`src/rtl/ovw_fifo_pkg.sv`:
```
// ovw_fifo_pkg
//   Shared types for the overwrite-capable FIFO.
//   ovw_mode_t selects what happens to a write that arrives while the FIFO is
//   full and no read is popping an entry in the same cycle:
//     DROP_OLDEST : the new word replaces the oldest stored entry
//     DROP_NEWEST : the new word is discarded
package ovw_fifo_pkg;

  typedef enum logic {
    DROP_OLDEST = 1'b0,
    DROP_NEWEST = 1'b1
  } ovw_mode_t;

endpackage : ovw_fifo_pkg

```
`src/rtl/ovw_fifo_mem.sv`:
```
// ovw_fifo_mem
//   FIFO storage array with one synchronous write port and one asynchronous
//   read port. The asynchronous read gives the parent FIFO its
//   first-word fall-through behaviour. Contents are never reset.
//
// Ports
//   clk    in   clock; writes take effect on the rising edge
//   we     in   write enable
//   waddr  in   write address
//   wdata  in   write data
//   raddr  in   read address
//   rdata  out  mem[raddr], combinational
module ovw_fifo_mem #(
  parameter int unsigned DEPTH  = 4,
  parameter int unsigned DWIDTH = 8,
  parameter int unsigned AWIDTH = $clog2(DEPTH)
) (
  input  logic              clk,
  input  logic              we,
  input  logic [AWIDTH-1:0] waddr,
  input  logic [DWIDTH-1:0] wdata,
  input  logic [AWIDTH-1:0] raddr,
  output logic [DWIDTH-1:0] rdata
);

  logic [DWIDTH-1:0] mem_reg [DEPTH];

  always_ff @(posedge clk) begin
    if (we) begin
      mem_reg[waddr] <= wdata;
    end
  end

  assign rdata = mem_reg[raddr];

endmodule : ovw_fifo_mem

```
`src/rtl/ovw_fifo.sv`:
```
// ovw_fifo
//   First-word fall-through FIFO with a configurable overflow policy.
//   A write into a full FIFO (with no simultaneous read) either overwrites the
//   oldest entry or is discarded, depending on MODE; either way it is counted
//   as a drop. Reads of an empty FIFO are ignored and flagged as underflow.
//
// Parameters
//   DEPTH    number of entries, power of two, >= 2
//   DWIDTH   data width
//   MODE     overflow policy (DROP_OLDEST / DROP_NEWEST)
//   AF_LEVEL almost-full threshold, 1..DEPTH
//   CWIDTH   drop counter width
//
// Ports
//   clk             in   clock
//   rst_n           in   asynchronous active-low reset
//   clear           in   synchronous flush (pointers to 0, drop_cnt kept)
//   write_en        in   write request
//   wdata           in   write data
//   read_en         in   pop request
//   rdata           out  head entry (don't-care while empty)
//   empty_flg       out  count == 0
//   full_flg        out  count == DEPTH
//   afull_flg       out  count >= AF_LEVEL
//   count           out  occupancy
//   drop_pulse      out  one-cycle pulse after a dropped word
//   underflow_pulse out  one-cycle pulse after a read on empty
//   drop_cnt        out  saturating count of dropped words
module ovw_fifo
  import ovw_fifo_pkg::*;
#(
  parameter int unsigned DEPTH    = 4,
  parameter int unsigned DWIDTH   = 8,
  parameter ovw_mode_t   MODE     = DROP_OLDEST,
  parameter int unsigned AF_LEVEL = DEPTH - 1,
  parameter int unsigned CWIDTH   = 8
) (
  input  logic                     clk,
  input  logic                     rst_n,
  input  logic                     clear,
  input  logic                     write_en,
  input  logic [DWIDTH-1:0]        wdata,
  input  logic                     read_en,
  output logic [DWIDTH-1:0]        rdata,
  output logic                     empty_flg,
  output logic                     full_flg,
  output logic                     afull_flg,
  output logic [$clog2(DEPTH):0]   count,
  output logic                     drop_pulse,
  output logic                     underflow_pulse,
  output logic [CWIDTH-1:0]        drop_cnt
);

  localparam int unsigned AWIDTH = $clog2(DEPTH);
  // One extra pointer bit distinguishes full from empty when the address
  // bits are equal.
  localparam int unsigned PWIDTH = AWIDTH + 1;
  localparam logic [PWIDTH-1:0] AF_THRESH = PWIDTH'(AF_LEVEL);
  localparam logic [PWIDTH-1:0] PTR_ONE   = PWIDTH'(1);
  localparam logic [CWIDTH-1:0] CNT_ONE   = CWIDTH'(1);

  logic [PWIDTH-1:0] wptr_reg, wptr_next;
  logic [PWIDTH-1:0] rptr_reg, rptr_next;
  logic [CWIDTH-1:0] drop_cnt_reg, drop_cnt_next;
  logic              drop_pulse_reg;
  logic              underflow_pulse_reg;

  logic              mem_we;
  logic              drop_ev;
  logic              underflow_ev;
  logic              is_empty;
  logic              is_full;

  // Flags come straight from the pointer registers so they track every edge
  // without extra latency.
  assign is_empty = (wptr_reg == rptr_reg);
  assign is_full  = (wptr_reg[AWIDTH] != rptr_reg[AWIDTH]) &&
                    (wptr_reg[AWIDTH-1:0] == rptr_reg[AWIDTH-1:0]);

  assign count     = wptr_reg - rptr_reg;
  assign empty_flg = is_empty;
  assign full_flg  = is_full;
  assign afull_flg = (count >= AF_THRESH);

  ovw_fifo_mem #(
    .DEPTH  (DEPTH),
    .DWIDTH (DWIDTH),
    .AWIDTH (AWIDTH)
  ) u_mem (
    .clk   (clk),
    .we    (mem_we),
    .waddr (wptr_reg[AWIDTH-1:0]),
    .wdata (wdata),
    .raddr (rptr_reg[AWIDTH-1:0]),
    .rdata (rdata)
  );

  always_comb begin
    wptr_next    = wptr_reg;
    rptr_next    = rptr_reg;
    mem_we       = 1'b0;
    drop_ev      = 1'b0;
    underflow_ev = 1'b0;

    if (clear) begin
      // Flush wins over any request in the same cycle and raises no events.
      wptr_next = '0;
      rptr_next = '0;
    end else if (write_en && read_en) begin
      // Simultaneous read and write never drops: when full, the pop frees
      // the slot the write lands in.
      mem_we    = 1'b1;
      wptr_next = wptr_reg + PTR_ONE;
      if (is_empty) begin
        underflow_ev = 1'b1;
      end else begin
        rptr_next = rptr_reg + PTR_ONE;
      end
    end else if (write_en) begin
      if (!is_full) begin
        mem_we    = 1'b1;
        wptr_next = wptr_reg + PTR_ONE;
      end else if (MODE == DROP_OLDEST) begin
        // wptr aliases rptr's slot when full, so this overwrites the head;
        // advancing both keeps the occupancy at DEPTH.
        mem_we    = 1'b1;
        wptr_next = wptr_reg + PTR_ONE;
        rptr_next = rptr_reg + PTR_ONE;
        drop_ev   = 1'b1;
      end else begin
        drop_ev = 1'b1;
      end
    end else if (read_en) begin
      if (!is_empty) begin
        rptr_next = rptr_reg + PTR_ONE;
      end else begin
        underflow_ev = 1'b1;
      end
    end
  end

  always_comb begin
    drop_cnt_next = drop_cnt_reg;
    if (drop_ev && (drop_cnt_reg != '1)) begin
      drop_cnt_next = drop_cnt_reg + CNT_ONE;
    end
  end

  always_ff @(posedge clk or negedge rst_n) begin
    if (!rst_n) begin
      wptr_reg            <= '0;
      rptr_reg            <= '0;
      drop_cnt_reg        <= '0;
      drop_pulse_reg      <= 1'b0;
      underflow_pulse_reg <= 1'b0;
    end else begin
      wptr_reg            <= wptr_next;
      rptr_reg            <= rptr_next;
      drop_cnt_reg        <= drop_cnt_next;
      drop_pulse_reg      <= drop_ev;
      underflow_pulse_reg <= underflow_ev;
    end
  end

  assign drop_pulse      = drop_pulse_reg;
  assign underflow_pulse = underflow_pulse_reg;
  assign drop_cnt        = drop_cnt_reg;

endmodule : ovw_fifo

```
`config.mk`:
```
export PLATFORM = ihp-sg13g2
export DESIGN_NAME = ovw_fifo
export DESIGN_NICKNAME = d
export VERILOG_FILES = /design/src/rtl/ovw_fifo_pkg.sv /design/src/rtl/ovw_fifo_mem.sv /design/src/rtl/ovw_fifo.sv
export SDC_FILE = /design/constraint.sdc
export NUM_CORES = 1
export LEC_CHECK = 0
export ABC_AREA = 1
export BUFFER_PORTS_ARGS = -buffer_cell sg13g2_buf_1
export CAP_MARGIN = 25
export CORE_MARGIN = 30
export CORE_UTILIZATION = 45
export CTS_BUF_LIST = sg13g2_buf_4 sg13g2_buf_8 sg13g2_buf_16
export DETAILED_ROUTE_END_ITERATION = 10
export HOLD_SLACK_MARGIN = 0.06
export PLACE_DENSITY = 0.74
export SKIP_LAST_GASP = 1
export SLEW_MARGIN = 15
export SYNTH_ARGS = -nofsm -noshare
export SYNTH_HDL_FRONTEND = slang
export SYNTH_HIERARCHICAL = 1
export SYNTH_SLANG_ARGS = --single-unit
```
`constraint.sdc`:
```
create_clock -name clk -period 1.3 [get_ports clk]
set_input_delay 0.26 -clock clk [delete_from_list [all_inputs] [get_ports clk]]
set_output_delay 0.26 -clock clk [all_outputs]
set_load 0.005 [all_outputs]
```
==> results.tsv <==
stage	metric	value	unit
run_status	status	completed	
floorplan	rows	27	
global_routing	use_metal4	0.0341	%
synthesis	yosysMostFrequentCell	nand2_1	
clock_tree	ctsHtreeMaxLevel	3	
cells_and_area	stdcell_area	5560	um2
synthesis	synth_top_cell_by_area	dfrbpq_1	
global_routing	grt_pass1_wl	13800	um
synthesis	synth.distinct_cells	25	
critical_path	startpoint_type	flip-flop	
floorplan	die-area	26600	um2
critical_path	cp.arrival	1.02	ns
synthesis	synth_top_area_share	49.3	%
cells_and_area	nFillCells	640	
sta	slew_violations	0	
hold_path	min_from	read_en	
place	io_buffer_count	36	
critical_path	worst_r2r_endpoint	drop_cnt[4]$_DFFE_PN0P_	
power_and_ir_drop	ir_worst_vdd	21.6	mV
sta	fin_worst_skew	0.00329	ns
global_routing	antenna_found_initial	0	
synthesis	ys.flop_type	dfrbpq_1	
sta	drv_fanout	0	
synthesis	yosysWarnings	4	
drt	postRouteAntennaNets	0	
power_and_ir_drop	p_leak	324	nW
critical_path	critPathKind	reg -> out	
floorplan	coreArea	10500	um2
critical_path	required	1.04	ns
place	hpwl	7090	um
global_routing	grt_use_total	4.62	%
cells_and_area	antennaDiodeCount	0	
drt	vias_per_cell	5.16	
clock_tree	cts_tree	built	
critical_path	ff2ff_setup_slack	0.07	ns
global_routing	busiest_layer	Metal2	
clock_tree	cts.sinks	48	
critical_path	critPathCaptureType	output port	
clock_tree	cts_buffers	9	
sta	fin_setup_tns	0	ns
sta	setup_viol	0	
sta	slew_headroom	88.9	%
sta	rsz0062_at_grt	yes	
power_and_ir_drop	internal_power	3.03	mW
critical_path	crit_path_top_delay_cell	dfrbpq_2	
place	gp_congestion	0.545	
power_and_ir_drop	seqPwrFrac	63.3	%
cells_and_area	nets	443	
power_and_ir_drop	p_comb_share	22.4	%
critical_path	rr_worst_depth	10	
power_and_ir_drop	power_density	702	nW/um2
global_routing	grt_max_degree	9	
cells_and_area	areaGrowthSynthToFinish	16.5	%
job	cap_violations	0	
critical_path	critPathMaxFanout	4	
critical_path	critPathMaxStageDelay	0.22	ns
floorplan	boundaryPins	37	
drt	drt_first_pass_iters	4	
synthesis	synth.avg_cell_area	14.4	um2
drt	wl	9170	um
power_and_ir_drop	clkPwrFrac	14.3	%
sta	post-route-min-period	1.28	ns
synthesis	syn_area	4770	um2
cells_and_area	largest_reg_flops	32	
floorplan	initial_core_util	45.5	%
drt	remaining_drc_errors	0	
clock_tree	cts-root-buf	buf_4	
synthesis	ys_ff_latch	48	
sta	fin_crit_sh	98.7	%
place	place_area	5210	um2
sta	tightest_slew	0.278	ns
hold_path	holdPathStages	2	
drt	routedWlPerCell	21.4	um
synthesis	synth_cells	331	
clock_tree	clkSlewWorstSetupHoldPaths	0.05	ns
global_routing	gr-usage-metal2	10.7	%
critical_path	crit_chain	xor2_1 -> nor2_2 -> a21oi_2 -> xnor2_1 -> a21o_1 -> buf_2	
global_routing	grt_use_metal3	8.02	%
global_routing	grt_pass1_vias	2277	
synthesis	synth_area_leaders	dfrbpq_1, nand2_1, nand3_1	
power_and_ir_drop	p_switching	0.877	mW
sta	max_freq	0.779	GHz
critical_path	reg2reg_from	rptr_reg[1]$_DFFE_PN0P_	
drt	via_count	2210	
clock_tree	postCtsHoldBufs	0	
floorplan	die-width	163	um
global_routing	grt.overflow.total	0	
drt	drtIter0Drc	84	
hold_path	min_path_type	in -> reg	
clock_tree	clkLatencyLatePin	0.23	ns
synthesis	ys_top_cells_by_count	nand2_1, dfrbpq_1, nand3_1	
synthesis	ys_seq_area_share	49.3	%
cells_and_area	drive_gt1_share	11.9	%
floorplan	taps	0	
power_and_ir_drop	switching_share	22.5	%
clock_tree	clockBufferDepth	2	
hold_path	min_to	underflow_pulse$_DFF_PN0_	
floorplan	die_y	163	um
sta	final_hold_viol_count	0	
## area by class of cell
type	instances	area, um2	share of cell area [%]
clock buffers	9	131	2.35
inverters	23	142	2.54
multi-input cells	247	2090	37.6
flip-flops and latches	48	2360	42.4
tie cells	32	232	4.17
repair buffers	69	604	10.9
## layer usage
metal   vias to the layer above  wire (um)
Metal2                      940       4600
Metal3                       51       4200
Metal4                        0        368
Metal5                        -          0
Metal1                     1219          -
## cells in the final DEF, fill, tap and decap left out, drive strengths merged, types with 5 or more instances in the layout
cell type,netlist,final
xnor2,8,8
inv,23,23
o21ai,7,7
dfrbpq,48,48
buf,12,78
nand2,145,145
tiehi,1,32
nor2b,19,19
a21oi,7,7
nand3,22,22
xor2,5,5
nor2,24,24
## logic make-up (layout without fill, tap and decap cells)
group                  count (synthesis)  in the layout  synth area share [%]
AND/OR/NAND/NOR                      217            217                  35.7
XOR/XNOR                              13             13                  3.95
other                                  1             32                 0.152
flip-flops                            48             48                  49.3
buffers and inverters                 35            101                  7.37
AO/OA/AOI/OAI                         17             17                  3.57
## how the worst max path moves through the flow
| stage | from | slack (ns) | depth (start not counted) | to |
|---|---|---|---|---|
| 3_5_place_dp | clear | 0.02 | 6 | u_mem/mem_reg[3][2]$_DFFE_PP_ |
| 3_3_place_gp | clear | 0.11 | 6 | u_mem/mem_reg[3][6]$_DFFE_PP_ |
| 4_1_cts | rptr_reg[0]$_DFFE_PN0P_ | 0.003 | 7 | afull_flg |
| 6_report | rptr_reg[1]$_DFFE_PN0P_ | 0.02 | 6 | afull_flg |
| 2_1_floorplan | wptr_reg[1]$_DFFE_PN0P_ | 0.21 | 8 | drop_cnt[0]$_DFFE_PN0P_ |
| 5_1_grt | rptr_reg[1]$_DFFE_PN0P_ | -0.05 | 6 | afull_flg |
## power groups by stage
stage               registers (mW)  logic [mW]  clock network [mW]
floorplan                     2.47       0.545                   0
global placement              2.48       0.763                   0
detailed placement            2.49       0.784                   0
CTS                           2.47       0.817               0.580
global route                  2.50       0.988               0.622
finish                        2.47       0.875               0.561
## worst max-delay path: cells and delay by family, from the launching register on
family / cells / cell delay, ns
buf+inv: 1 / 0.08
simple gates: 1 / 0.06
flops: 1 / 0.22
compound gates: 2 / 0.19
xor+xnor: 2 / 0.25
## through the flow
stage | hold WS, ns | worst slack [ns] | utilization (%) | instances | power, mW
floorplan | 0.266 | 0.207 | - | 362 | 3.01
global placement | 0.280 | 0.105 | 49.7 | 408 | 3.24
detailed placement | 0.279 | 0.0233 | 49.7 | 408 | 3.27
CTS | 0.212 | 0.00338 | 51.5 | 419 | 3.87
global route | 0.211 | -0.0516 | 53.1 | 428 | 4.11
finish | 0.219 | 0.0166 | 53.1 | 428 | 3.91
## repair_timing
item	in CTS	in global routing
setup endpoints to repair	10	28
gates resized for setup	13	22
cloned	0	0
setup buffers	2	9
pin swaps	1	5
No activity file was read; power rests on OpenSTA's default activity.
